--- src/rtl/bin_to_bcd_seq_v_if.sv ---
// Handshake bundle for the sequential binary-to-BCD converter.
// master: the calculator/display side driving values in and accepting results.
// slave : the converter itself.
interface bin_to_bcd_seq_v_if #(
    parameter int WIDTH  = 8,
    parameter int DIGITS = 3
);
    logic                  i_valid;
    logic [WIDTH-1:0]      i_bin;
    logic                  o_ready;
    logic                  o_valid;
    logic                  i_ready;
    logic [4*DIGITS-1:0]   o_bcd;
    logic                  o_busy;

    modport master (
        output i_valid, i_bin, i_ready,
        input  o_ready, o_valid, o_bcd, o_busy
    );

    modport slave (
        input  i_valid, i_bin, i_ready,
        output o_ready, o_valid, o_bcd, o_busy
    );
endinterface

--- src/rtl/bin_to_bcd_seq_v.sv ---
// Sequential binary-to-BCD converter (double-dabble, one bit per clock).
// A value is captured in IDLE, shifted WIDTH times in SHIFT, then held in DONE
// until downstream takes it. Only one conversion is in flight at a time.
module bin_to_bcd_seq_v #(
    parameter int WIDTH  = 8,
    parameter int DIGITS = 3
) (
    input  logic               i_clk,
    input  logic               i_rst,
    bin_to_bcd_seq_v_if.slave  bus
);
    localparam int BW = 4 * DIGITS;
    localparam int CW = $clog2(WIDTH + 1);
    localparam logic [CW-1:0] LAST = CW'(WIDTH - 1);

    typedef enum logic [1:0] {
        IDLE,
        SHIFT,
        DONE
    } state_t;

    state_t          state_q, state_d;
    logic [CW-1:0]   cnt_q;
    logic [BW-1:0]   bcd_q;
    logic [WIDTH-1:0] bin_q;
    logic [BW-1:0]   bcd_out_q;
    logic            valid_q;

    logic [BW-1:0]       bcd_adj;
    logic [BW+WIDTH-1:0] shifted;
    logic [BW-1:0]       next_bcd;
    logic [WIDTH-1:0]    next_bin;
    logic                ready;
    logic                busy;

    // Add-3 to every digit that is 5 or more, then shift {bcd,bin} left by one.
    always_comb begin
        // NOTE: every combinational output gets a default before any branch so no latch is inferred.
        bcd_adj = bcd_q;
        for (int d = 0; d < DIGITS; d++) begin
            if (bcd_q[4*d +: 4] >= 4'd5) begin
                bcd_adj[4*d +: 4] = bcd_q[4*d +: 4] + 4'd3;
            end
        end
        shifted  = {bcd_adj, bin_q} << 1;
        next_bcd = shifted[BW+WIDTH-1 -: BW];
        next_bin = shifted[WIDTH-1:0];
    end

    // State register.
    always_ff @(posedge i_clk or posedge i_rst) begin
        if (i_rst) begin
            state_q <= IDLE;
        end else begin
            // NOTE: sequential state uses non-blocking assignment so every flop samples pre-edge values.
            state_q <= state_d;
        end
    end

    // Next-state and status outputs; o_ready is held low while reset is asserted.
    always_comb begin
        state_d = state_q;
        ready   = 1'b0;
        busy    = 1'b0;
        unique case (state_q)
            IDLE: begin
                ready = ~i_rst;
                if (bus.i_valid) state_d = SHIFT;
            end
            SHIFT: begin
                busy = 1'b1;
                if (cnt_q == LAST) state_d = DONE;
            end
            DONE: begin
                if (bus.i_ready) state_d = IDLE;
            end
            default: state_d = IDLE;
        endcase
    end

    // Datapath: capture, iterate, publish the finished digits, and retire on handoff.
    always_ff @(posedge i_clk or posedge i_rst) begin
        if (i_rst) begin
            cnt_q     <= '0;
            bcd_q     <= '0;
            bin_q     <= '0;
            bcd_out_q <= '0;
            valid_q   <= 1'b0;
        end else begin
            unique case (state_q)
                IDLE: begin
                    if (bus.i_valid) begin
                        bin_q <= bus.i_bin;
                        bcd_q <= '0;
                        cnt_q <= '0;
                    end
                end
                SHIFT: begin
                    bcd_q <= next_bcd;
                    bin_q <= next_bin;
                    cnt_q <= cnt_q + 1'b1;
                    if (cnt_q == LAST) begin
                        bcd_out_q <= next_bcd;
                        valid_q   <= 1'b1;
                    end
                end
                DONE: begin
                    if (bus.i_ready) valid_q <= 1'b0;
                end
                default: ;
            endcase
        end
    end

    assign bus.o_ready = ready;
    assign bus.o_busy  = busy;
    assign bus.o_valid = valid_q;
    assign bus.o_bcd   = bcd_out_q;
endmodule

--- src/flat_wrapper.sv ---
// flat-port wrapper written by rule: the top's interface ports become plain ports
module bin_to_bcd_seq_v_flat 
#(
    parameter int WIDTH  = 8,
    parameter int DIGITS = 3
)
  (i_clk, i_rst, bus_i_valid, bus_i_bin, bus_i_ready, bus_o_ready, bus_o_valid, bus_o_bcd, bus_o_busy);
  bin_to_bcd_seq_v_if #(.WIDTH(WIDTH), .DIGITS(DIGITS)) bus_i ();
  input  logic i_clk;
  input  logic i_rst;
  input wire logic [$bits(bus_i.i_valid)-1:0] bus_i_valid;
  input wire logic [$bits(bus_i.i_bin)-1:0] bus_i_bin;
  input wire logic [$bits(bus_i.i_ready)-1:0] bus_i_ready;
  output wire logic [$bits(bus_i.o_ready)-1:0] bus_o_ready;
  output wire logic [$bits(bus_i.o_valid)-1:0] bus_o_valid;
  output wire logic [$bits(bus_i.o_bcd)-1:0] bus_o_bcd;
  output wire logic [$bits(bus_i.o_busy)-1:0] bus_o_busy;
  assign bus_i.i_valid = bus_i_valid;
  assign bus_i.i_bin = bus_i_bin;
  assign bus_i.i_ready = bus_i_ready;
  assign bus_o_ready = bus_i.o_ready;
  assign bus_o_valid = bus_i.o_valid;
  assign bus_o_bcd = bus_i.o_bcd;
  assign bus_o_busy = bus_i.o_busy;
  bin_to_bcd_seq_v #(.WIDTH(WIDTH), .DIGITS(DIGITS)) u_core (.i_clk(i_clk), .i_rst(i_rst), .bus(bus_i));
endmodule
--- config.mk ---
export PLATFORM = ihp-sg13g2
export DESIGN_NAME = bin_to_bcd_seq_v_flat
export DESIGN_NICKNAME = d
export VERILOG_FILES = /design/src/rtl/bin_to_bcd_seq_v_if.sv /design/src/rtl/bin_to_bcd_seq_v.sv /design/src/flat_wrapper.sv
export SDC_FILE = /design/constraint.sdc
export NUM_CORES = 1
export LEC_CHECK = 0
export CORE_ASPECT_RATIO = 1.5
export CORE_MARGIN = 20
export CORE_UTILIZATION = 40
export CTS_BUF_LIST = sg13g2_buf_16
export DETAILED_ROUTE_END_ITERATION = 8
export DONT_BUFFER_PORTS = 1
export GPL_TIMING_DRIVEN = 1
export PLACE_DENSITY = 0.56
export SYNTH_ARGS = -nofsm -noshare
export SYNTH_HDL_FRONTEND = slang
export SYNTH_SLANG_ARGS = --single-unit
--- constraint.sdc ---
create_clock -name i_clk -period 1.1 [get_ports i_clk]
set_input_delay 0.22 -clock i_clk [delete_from_list [all_inputs] [get_ports i_clk]]
set_output_delay 0.22 -clock i_clk [all_outputs]
set_load 0.02 [all_outputs]
==> key figures, run 1 <==
Run status
  – Outcome: complete, no violations

CTS
  – Clk pin slew, worst setup/hold paths: 0.02 ns
  – Clk sinks: 39
  – Clock latency on the worst-skew pair: 0.16 ns
  – # H-tree levels: 3
  – Clock Root Buffer: buf_16
  – Post_cts resized: 0
  – Setup Fix Bufs, Post-CTS: 0
  – CTS buffer count: 9
  – CTS tree: built
  – Maximum buffer depth of the clock tree: 2
  – # hold bufs at CTS: 0

Routing
  – Metal3 WL post-DR: approximately 2400 um
  – DRT antenna net count: 0
  – # DRC: 0
  – Vias: between 1000 and 1500
  – Initial DRC count: 60
  – Metal4 WL: 111 um
  – First-pass detailed-route iteration total: 4
  – Metal2 Wirelength: 3450 um
  – Routed WL: 5920 um
  – Vias per cell: 6.29
  – Post-DR wirelength/cell: approximately 26 um

Floorplan
  – Site row count: 29
  – Tapcells: 0
  – Die Area: 0.0177 mm^2
  – Die W: 116 um
  – Starting density of the core: 0.414
  – CORE AREA: 0.00826 mm^2
  – I/O pin count: 27
  – Die Ht: approximately 150 um

Power and ir drop
  – Leak Pwr: ~300 nW
  – Total power: 6.13 mW
  – PwrDens: between 1500 and 2000 mW/mm^2
  – Peak VDD IR: about 0.015 V

Place
  – Placer Congestion: a little over 0.5
  – Dpl cell area: 0.00354 mm^2
  – Port bufs: 0
  – Setup WS pre-CTS: between 0.08 and 0.09 ns
  – Placed insts: ~220
  – Post-DP HPWL: 4610 um

Synth
  – Yosys top cell area share: 0.558
  – Syn_nets: 213
  – Share of the yosys chip area belonging to registers: 0.558
  – Post-synth top area cell: dfrbpq_1
  – Synth Warn #: 1
  – Flops & latches, synth: 39
  – Cells after Synth: around 200
  – Synth top area cells: dfrbpq_1 56%, o21ai_1 8.2%, a21oi_1 5.6%
  – Avg Synthesized Cell Area: 17.0 um^2
  – Unique cell type count in the Yosys netlist: 22
  – Synthesized area: 0.00342 mm^2

STA
  – Slew Viols, Final: 0
  – Hold slack: about 0.21 ns
  – RSZ-0062 raised after global routing: no
  – Clock skew: around 0.0030 ns
  – Slew @ Worst Pin: 0.314 ns
  – Final worst path period need: roughly 1 ns
  – Final Cycle Share: 0.912
  – Accumulated negative setup slack: 0 ns
  – Fmax: around 1 GHz
  – Final setup viols: 0
  – Max-fanout violation count: 0
  – Final hold vios: 0
  – Worst setup margin: 0.0971 ns
  – Rel. slew slack: 0.875

Cells and area
  – Share of cells above drive strength 1: 0.0965
  – Antenna diode count: 0
  – Layout Utilization: 0.478
  – Fin cells: between 200 and 250
  – P&R area growth vs syn: 15.4%
  – Nets: approximately 240
  – Fin area: about 0.0040 mm^2
  – Fillers: roughly 480

Setup path
  – Setup crit end kind: primary output
  – Critical Path Fanout Max: 7
  – Startpoint Class: flip-flop
  – WS Path Type: reg2out
  – Arrival time at the worst endpoint: around 0.78 ns
  – WP data required: between 0.8 and 0.9 ns

GRT
  – Vias in the first global route: roughly 1500
  – Grt ovf: 0
  – Largest net degree at the start of global routing: 9
  – Initial antenna violation count: 0
  – All-Layer GR Usage: 0.0491
  – First-pass GRT wire length: between 9000 and 10000 um

Hold path
  – HP Class: in2reg

Run
  – Max cap viols: 0
[critical path, stage by stage (launching register included)]
cell	delay, ns
dfrbpq_1	0.19
buf_1	0.14
nor3_1	0.30
[power by group]
group	internal (mW)	total [mW]	switching, mW
clock	1.19	1.64	0.448
sequential	2.75	3.20	0.442
combinational	0.575	1.29	0.720
[sequential cells by signal, summed over array words and instances, names as in the netlist]
| signal | count |
|---|---|
| u_core.bus.o_bcd | 12 |
| u_core.bin_q | 8 |
| u_core.state_q | 2 |
| u_core.bcd_q | 12 |
| u_core.bus.o_valid | 1 |
| u_core.cnt_q | 4 |
[placed cells by master, fill, tap and decap left out, drive strengths merged]
cell type and instances:
dfrbpq 39, buf 38, o21ai 31, a21oi 21, nand2 18, nor2 16
inv 14, nor3 12, mux2 8, and2 7, a22oi 6, nand3 5
a21o 4, nand2b 4, xnor2 2, or2 2, and3 1
[layer usage]
layer,global-route usage,share of wire,up-vias
Metal4,0.00243,0.019,0
Metal5,0,0,-
Metal3,0.0669,0.40,12
Metal1,-,-,777
Metal2,0.137,0.58,645
[path summary, 6_finish.rpt]
path | startpoint | endpoint | slack, ns | cells past startpoint
worst min register to register | u_core.bin_q[2] | u_core.bin_q[2] | 0.29 | 2
min in group asynchronous | i_rst | u_core.bin_q[0] | 0.22 | 1
worst max-delay path | u_core.state_q[0] | bus_o_ready | 0.1 | 2
max in group asynchronous | i_rst | u_core.bcd_q[10] | 0.51 | 3
worst min-delay path | bus_i_ready | u_core.state_q[1] | 0.21 | 2
worst max register to register | u_core.state_q[1] | u_core.bus.o_bcd[7] | 0.11 | 5
[Yosys cell counts]
library cell and instances:
nor2_1 16, buf_4 1, buf_8 2, and3_1 1, dfrbpq_1 39, nand2b_1 3, nand3_1 5, a21o_1 4
nand2_1 18, o21ai_1 31, inv_1 13, a22oi_1 6, or2_1 2, buf_1 4, nor3_2 1, nand2b_2 1
and2_1 7, xnor2_1 2, buf_2 5, a21oi_1 21, nor3_1 11, mux2_1 8
[cells by family after synthesis]
group                     after synthesis  share of synthesized area
xor gates and xnor gates                2                    0.00848
and+or+nand+nor                        65                      0.159
buffers and inverters                  25                     0.0604
DFF                                    39                      0.558
AOI/OAI and AO/OA                      62                      0.172
muxes                                   8                     0.0424
[cell type report]
type,instances,area (um^2),area share
clock buffer,9,408,0.103
clock inverter,1,5.44,0.00138
inverter,13,72.6,0.0184
multi-input combinational,137,1310,0.331
sequential,39,1910,0.483
timing repair buffer,29,249,0.0629
(Power assumes the default switching activity.)
==> run 2, diff against run 1 <==
==> constraint.sdc (replaced) <==
create_clock -name i_clk -period 1.1 [get_ports i_clk]
set_input_delay 0 -clock i_clk [delete_from_list [all_inputs] [get_ports i_clk]]
set_output_delay 0 -clock i_clk [all_outputs]
set_load 0.02 [all_outputs]
==> key figures, run 2 (synthesis results as in run 1) <==
Power and ir drop
  – Total power: 6.13 mW (about the same)
  – Leak Pwr: 292 nW (-1.2%)
  – PwrDens: 1510 mW/mm^2 (-2.6%)
  – Peak VDD IR: 0.0155 V (+4.2%)

Setup path
  – CP max stage cell: nand2b_2
  – Largest delay share family, worst path: simple AND/OR/NAND/NOR gates
  – WP buf/inv: 2 (+1)
  – Critical Path Fanout Max: 7 (unchanged)
  – Setup crit start: u_core.state_q[1]
  – WP data required: 1.14 ns (+0.26 ns)
  – Arrival time at the worst endpoint: 1.05 ns (+0.27 ns)
  – Startpoint Class: flip-flop
  – WS Path Type: reg2reg
  – Setup crit end kind: flip-flop
  – Worst reg2reg path depth: 6 (+1)
  – Levels on crit path: 6 (+4)
  – Worst R2R Start: u_core.state_q[1]
  – CP max stage delay: 0.18 ns (-0.12 ns)
  – CP Cell Sequence: nand2b_2 -> nor3_2 -> buf_2 -> buf_1 -> nor2_1 -> a21oi_1

STA
  – Worst setup margin: 0.0814 ns (-0.0157 ns)
  – Rel. slew slack: 0.875 (about the same)
  – Final Cycle Share: 0.926 (+0.0143)
  – Final worst path period need: 1.02 ns (+0.0157 ns)
  – RSZ-0062 raised after global routing: no
  – Slew @ Worst Pin: 0.314 ns (+0.0000358 ns)
  – Slew Viols, Final: 0 (unchanged)
  – Final setup viols: 0 (unchanged)
  – Max-fanout violation count: 0 (unchanged)
  – Final hold vios: 0 (unchanged)
  – Fmax: 0.982 GHz (-1.5%)
  – Clock skew: 0.00210 ns (-0.000911 ns)
  – Hold slack: 0.00665 ns (-0.206 ns)
  – Accumulated negative setup slack: 0 ns (unchanged)

GRT
  – Metal3 usage: 0.0667 (-0.000198)
  – GR Util Metal2: 0.137 (-0.000541)
  – GRT busiest layer: Metal2
  – All-Layer GR Usage: 0.0484 (-0.000690)
  – Grt ovf: 0 (unchanged)
  – Metal4 usage: 0 (-0.00243)
  – Largest net degree at the start of global routing: 9 (unchanged)
  – Initial antenna violation count: 0 (unchanged)
  – Vias in the first global route: 1441 (-0.69%)
  – First-pass GRT wire length: 9390 um (unchanged)

Routing
  – # DRC: 0 (unchanged)
  – Metal2 Wirelength: 3340 um (-3.4%)
  – DRT antenna net count: 0 (unchanged)
  – Routed WL: 5770 um (-2.5%)
  – Metal4 WL: 138 um (+24%)
  – First-pass detailed-route iteration total: 6 (+2)
  – Initial DRC count: 140 (+130%)
  – Vias: 1487 (+3.7%)
  – Post-DR wirelength/cell: 24.3 um (-6.2%)
  – Vias per cell: 6.27 (-0.24%)
  – Metal3 WL post-DR: 2290 um (-2.4%)

Place
  – Placed insts: 220 (+0.92%)
  – Dpl cell area: 0.00354 mm^2 (+0.10%)
  – Post-DP HPWL: 4530 um (-1.7%)
  – Placer Congestion: 0.515 (-0.52%)
  – Setup WS pre-CTS: 0.0392 ns (-0.0463 ns)
  – Port bufs: 0 (unchanged)

Floorplan
  – Tapcells: 0 (unchanged)
  – I/O pin count: 27 (unchanged)
  – Site row count: 29 (unchanged)
  – CORE AREA: 0.00826 mm^2 (unchanged)
  – Die Area: 0.0177 mm^2 (unchanged)
  – Die Ht: 153 um (unchanged)
  – Starting density of the core: 0.414 (unchanged)
  – Die W: 116 um (unchanged)

Hold path
  – WHS Path Cells: 2 (unchanged)
  – Worst hold start: bus_i_bin[5]
  – HP Class: in2reg

Cells and area
  – P&R area growth vs syn: 18.4%
  – Layout Utilization: 0.491 (+0.0125)
  – Fin area: 0.00406 mm^2 (+2.6%)
  – Commonest non-fill, non-tap cell in the layout: dfrbpq_1
  – Fin cells: 237 (+3.9%)
  – Share of cells above drive strength 1: 0.0886 (-0.00788)
  – Most frequent cells in the layout: 39 x dfrbpq_1, 31 x o21ai_1, 23 x buf_1
  – Nets: 250 (+3.7%)
  – Fillers: 472 (-1.0%)
  – Antenna diode count: 0 (unchanged)

CTS
  – CTS buffer count: 9 (unchanged)
  – Clock Root Buffer: buf_16
  – Clk pin slew, worst setup/hold paths: 0.02 ns (about the same)
  – # H-tree levels: 3 (unchanged)
  – Clock latency on the worst-skew pair: 0.16 ns (about the same)
  – Clk sinks: 39 (unchanged)
  – CTS tree: built
  – Maximum buffer depth of the clock tree: 2 (unchanged)

Run status
  – Outcome: complete, no violations

Run
  – Max cap viols: 0 (unchanged)
==> run 2: changes by cell type in the layout (fill, tap and decap cells not counted) <==
| cell | before | now |
|---|---|---|
| dlygate4sd3_1 | 0 | 5 |
| buf_2 | 8 | 9 |
| buf_4 | 1 | 0 |
| inv_2 | 1 | 0 |
| inv_1 | 13 | 14 |
| buf_1 | 19 | 23 |
==> run 2: path summary, 6_finish.rpt <==
check / endpoint / slack [ns]
max: u_core.bus.o_bcd[6] / 0.08
max reg2reg: u_core.bus.o_bcd[6] / 0.08
min in group asynchronous: u_core.bin_q[0] / 0.17
min: u_core.bin_q[5] / 0.007
min reg2reg: u_core.bin_q[1] / 0.28
max in group asynchronous: u_core.bin_q[6] / 0.64
==> run 2: per-layer routing <==
layer   share of wire  up-vias
Metal1              -      792
Metal3           0.40       24
Metal4          0.024        0
Metal2           0.58      671
Metal5              0        -
==> run 2: report_power, final <==
part	switching [mW]	total (mW)	internal [mW]
logic	0.713	1.29	0.574
registers	0.447	3.20	2.75
clock network	0.448	1.64	1.19
==> run 2: worst reg2reg max path, stage by stage (launching register included) <==
cell,delay (ns)
dfrbpq_1,0.17
nand2b_2,0.18
nor3_2,0.15
buf_2,0.14
buf_1,0.13
nor2_1,0.06
a21oi_1,0.06
==> run 2: what timing repair did <==
| item | in CTS | in global routing |
|---|---|---|
| setup buffers | 0 | 2 |
| setup endpoints to repair | 0 | 8 |
| gates resized for setup | 0 | 3 |
| hold buffers | 5 | 0 |
| hold endpoints to repair | 5 | 0 |
==> run 2: cell type report <==
class,instances,area (um^2),area share
inverters,13,70.8,0.0174
repair buffers,38,354,0.0872
clock buffers,9,408,0.101
clock inverters,1,5.44,0.00134
multi-input cells,137,1310,0.322
flip-flops and latches,39,1910,0.471
==> run 3, diff against run 2 <==
--- a/config.mk
+++ b/config.mk
@@ -13,6 +13,7 @@
 export DONT_BUFFER_PORTS = 1
 export GPL_TIMING_DRIVEN = 1
 export PLACE_DENSITY = 0.56
+export SETUP_SLACK_MARGIN = 0.5
 export SYNTH_ARGS = -nofsm -noshare
 export SYNTH_HDL_FRONTEND = slang
 export SYNTH_SLANG_ARGS = --single-unit
==> key figures, run 3 (synthesis results as in run 1) <==
STA
  – Final Cycle Share: 0.836 (-0.0898)
  – Max-fanout violation count: 0 (unchanged)
  – RSZ-0062 raised after global routing: yes
  – Final worst path period need: 0.920 ns (-0.0987 ns)
  – Fmax: 1.09 GHz (+11%)
  – Final hold vios: 0 (unchanged)
  – Slew Viols, Final: 0 (unchanged)
  – Accumulated negative setup slack: 0 ns (unchanged)
  – Rel. slew slack: 0.912 (+0.0368)
  – Clock skew: 0.00255 ns (+0.000452 ns)
  – Final setup viols: 0 (unchanged)
  – Slew @ Worst Pin: 0.222 ns (-0.0923 ns)

Cells and area
  – Most frequent cells in the layout: 32 x dfrbpq_1, 31 x o21ai_1, 20 x buf_8
  – Share of cells above drive strength 1: 0.330 (+0.241)
  – Antenna diode count: 0 (unchanged)
  – P&R area growth vs syn: 39.7%
  – Nets: 271 (+8.4%)
  – Layout Utilization: 0.579 (+0.0883)
  – Fin cells: 264 (+11%)
  – Commonest non-fill, non-tap cell in the layout: dfrbpq_1
  – Fillers: 421 (-11%)

Setup path
  – Setup crit end kind: flip-flop
  – Startpoint Class: flip-flop
  – WS Path Type: reg2reg
  – CP Cell Sequence: nand2b_2 -> nor3_2 -> buf_8 -> buf_8 -> nor2_2 -> a21oi_2
  – Reg-to-reg setup timing slack: 0.18 ns (+0.10 ns)
  – WP buf/inv: 2 (unchanged)
  – Levels on crit path: 6 (unchanged)
  – Worst reg2reg path depth: 6 (unchanged)
  – Largest delay share family, worst path: simple AND/OR/NAND/NOR gates
  – CP max stage cell: nor3_2
  – Critical Path Fanout Max: 7 (unchanged)
  – WP data required: 1.14 ns (about the same)
  – CP max stage delay: 0.19 ns (about the same)
  – Arrival time at the worst endpoint: 0.96 ns (-0.09 ns)
  – Most common cell on crit path: buf_8

GRT
  – Vias in the first global route: 1592 (+10%)
  – All-Layer GR Usage: 0.0538 (+0.00541)
  – Grt ovf: 0 (unchanged)
  – First-pass GRT wire length: 10400 um (+10%)
  – Initial antenna violation count: 0 (unchanged)
  – Largest net degree at the start of global routing: 9 (unchanged)

Run
  – Max cap viols: 0 (unchanged)

Floorplan
  – Die Area: 0.0177 mm^2 (unchanged)
  – Die W: 116 um (unchanged)
  – Site row count: 29 (unchanged)
  – Die Ht: 153 um (unchanged)
  – CORE AREA: 0.00826 mm^2 (unchanged)
  – I/O pin count: 27 (unchanged)
  – Tapcells: 0 (unchanged)
  – Starting density of the core: 0.414 (unchanged)

Power and ir drop
  – Leak Pwr: 264 nW (-9.4%)
  – Peak VDD IR: 0.00804 V (-48%)
  – PwrDens: 1460 mW/mm^2 (-3.4%)

Routing
  – First-pass detailed-route iteration total: 4 (-2)
  – Routed WL: 6550 um (+13%)
  – Post-DR wirelength/cell: 24.8 um (+1.8%)
  – Vias per cell: 6.05 (-3.6%)
  – Vias: 1596 (+7.3%)
  – # DRC: 0 (unchanged)
  – DRT antenna net count: 0 (unchanged)
  – Initial DRC count: 116 (-17%)

CTS
  – Clk pin slew, worst setup/hold paths: 0.02 ns (about the same)
  – Clock Root Buffer: buf_16
  – CTS tree: built
  – # H-tree levels: 3 (unchanged)
  – Clock latency on the worst-skew pair: 0.16 ns (about the same)
  – Clk sinks: 39 (unchanged)
  – CTS buffer count: 9 (unchanged)
  – Maximum buffer depth of the clock tree: 2 (unchanged)

Place
  – Placer Congestion: 0.520 (+0.83%)
  – Placed insts: 216 (-1.8%)
  – Port bufs: 0 (unchanged)
  – Post-DP HPWL: 4460 um (-1.6%)

Hold path
  – WHS Path Cells: 2 (unchanged)
  – HP Class: in2reg

Run status
  – Outcome: complete, no violations
## run 3: layer usage
metal / vias up / wire length, um / track usage
Metal5: - / 0 / 0
Metal2: 731 / 3990 / 0.161
Metal1: 838 / - / -
Metal3: 27 / 2420 / 0.0677
Metal4: 0 / 137 / 0
## run 3: path summary, 6_finish.rpt
| check | start | end |
|---|---|---|
| hold / removal | bus_i_ready | u_core.bus.o_valid |
| setup reg to reg | u_core.state_q[1] | u_core.bus.o_bcd[7] |
| min in group asynchronous | i_rst | u_core.bcd_q[1] |
| max in group asynchronous | i_rst | u_core.bus.o_bcd[5] |
| setup / recovery | u_core.state_q[1] | u_core.bus.o_bcd[7] |
| hold reg to reg | u_core.bin_q[2] | u_core.bin_q[2] |
## run 3: what timing repair did
| item | 4_1_cts | 5_1_grt |
|---|---|---|
| gates resized for setup | 52 | 35 |
| endpoints found under the setup margin | 41 | 41 |
| pin swaps | 9 | 12 |
| hold buffers | 6 | 1 |
| endpoints found under the hold margin | 7 | 1 |
| setup buffers | 19 | 6 |
## run 3: stage by stage
stage / instance area [um^2] / total power [mW] / hold WS [ns] / worst slack (ns)
after global routing: 4780 / 7.30 / 0.0294 / 0.127
after floorplan: 3480 / 4.18 / 0.0556 / 0.226
after CTS: 4520 / 6.66 / 0.0000814 / 0.198
final: 4780 / 6.98 / 0.0300 / 0.180
after detailed placement: 3540 / 4.52 / 0.0654 / 0.0898
after global placement: 3540 / 4.46 / 0.0693 / 0.152
## run 3: power breakdown
part	internal, mW	switching [mW]
clock	1.21	0.484
combinational	1.12	0.933
sequential	2.77	0.467
## run 3: area by class of cell
class / instances / area [um^2] / area share
Sequential cell: 39 / 1920 / 0.402
Multi-Input combinational cell: 137 / 1460 / 0.305
Timing Repair Buffer: 59 / 880 / 0.184
Clock buffer: 9 / 408 / 0.0853
Inverter: 13 / 76.2 / 0.0159
Clock inverter: 7 / 38.1 / 0.00796
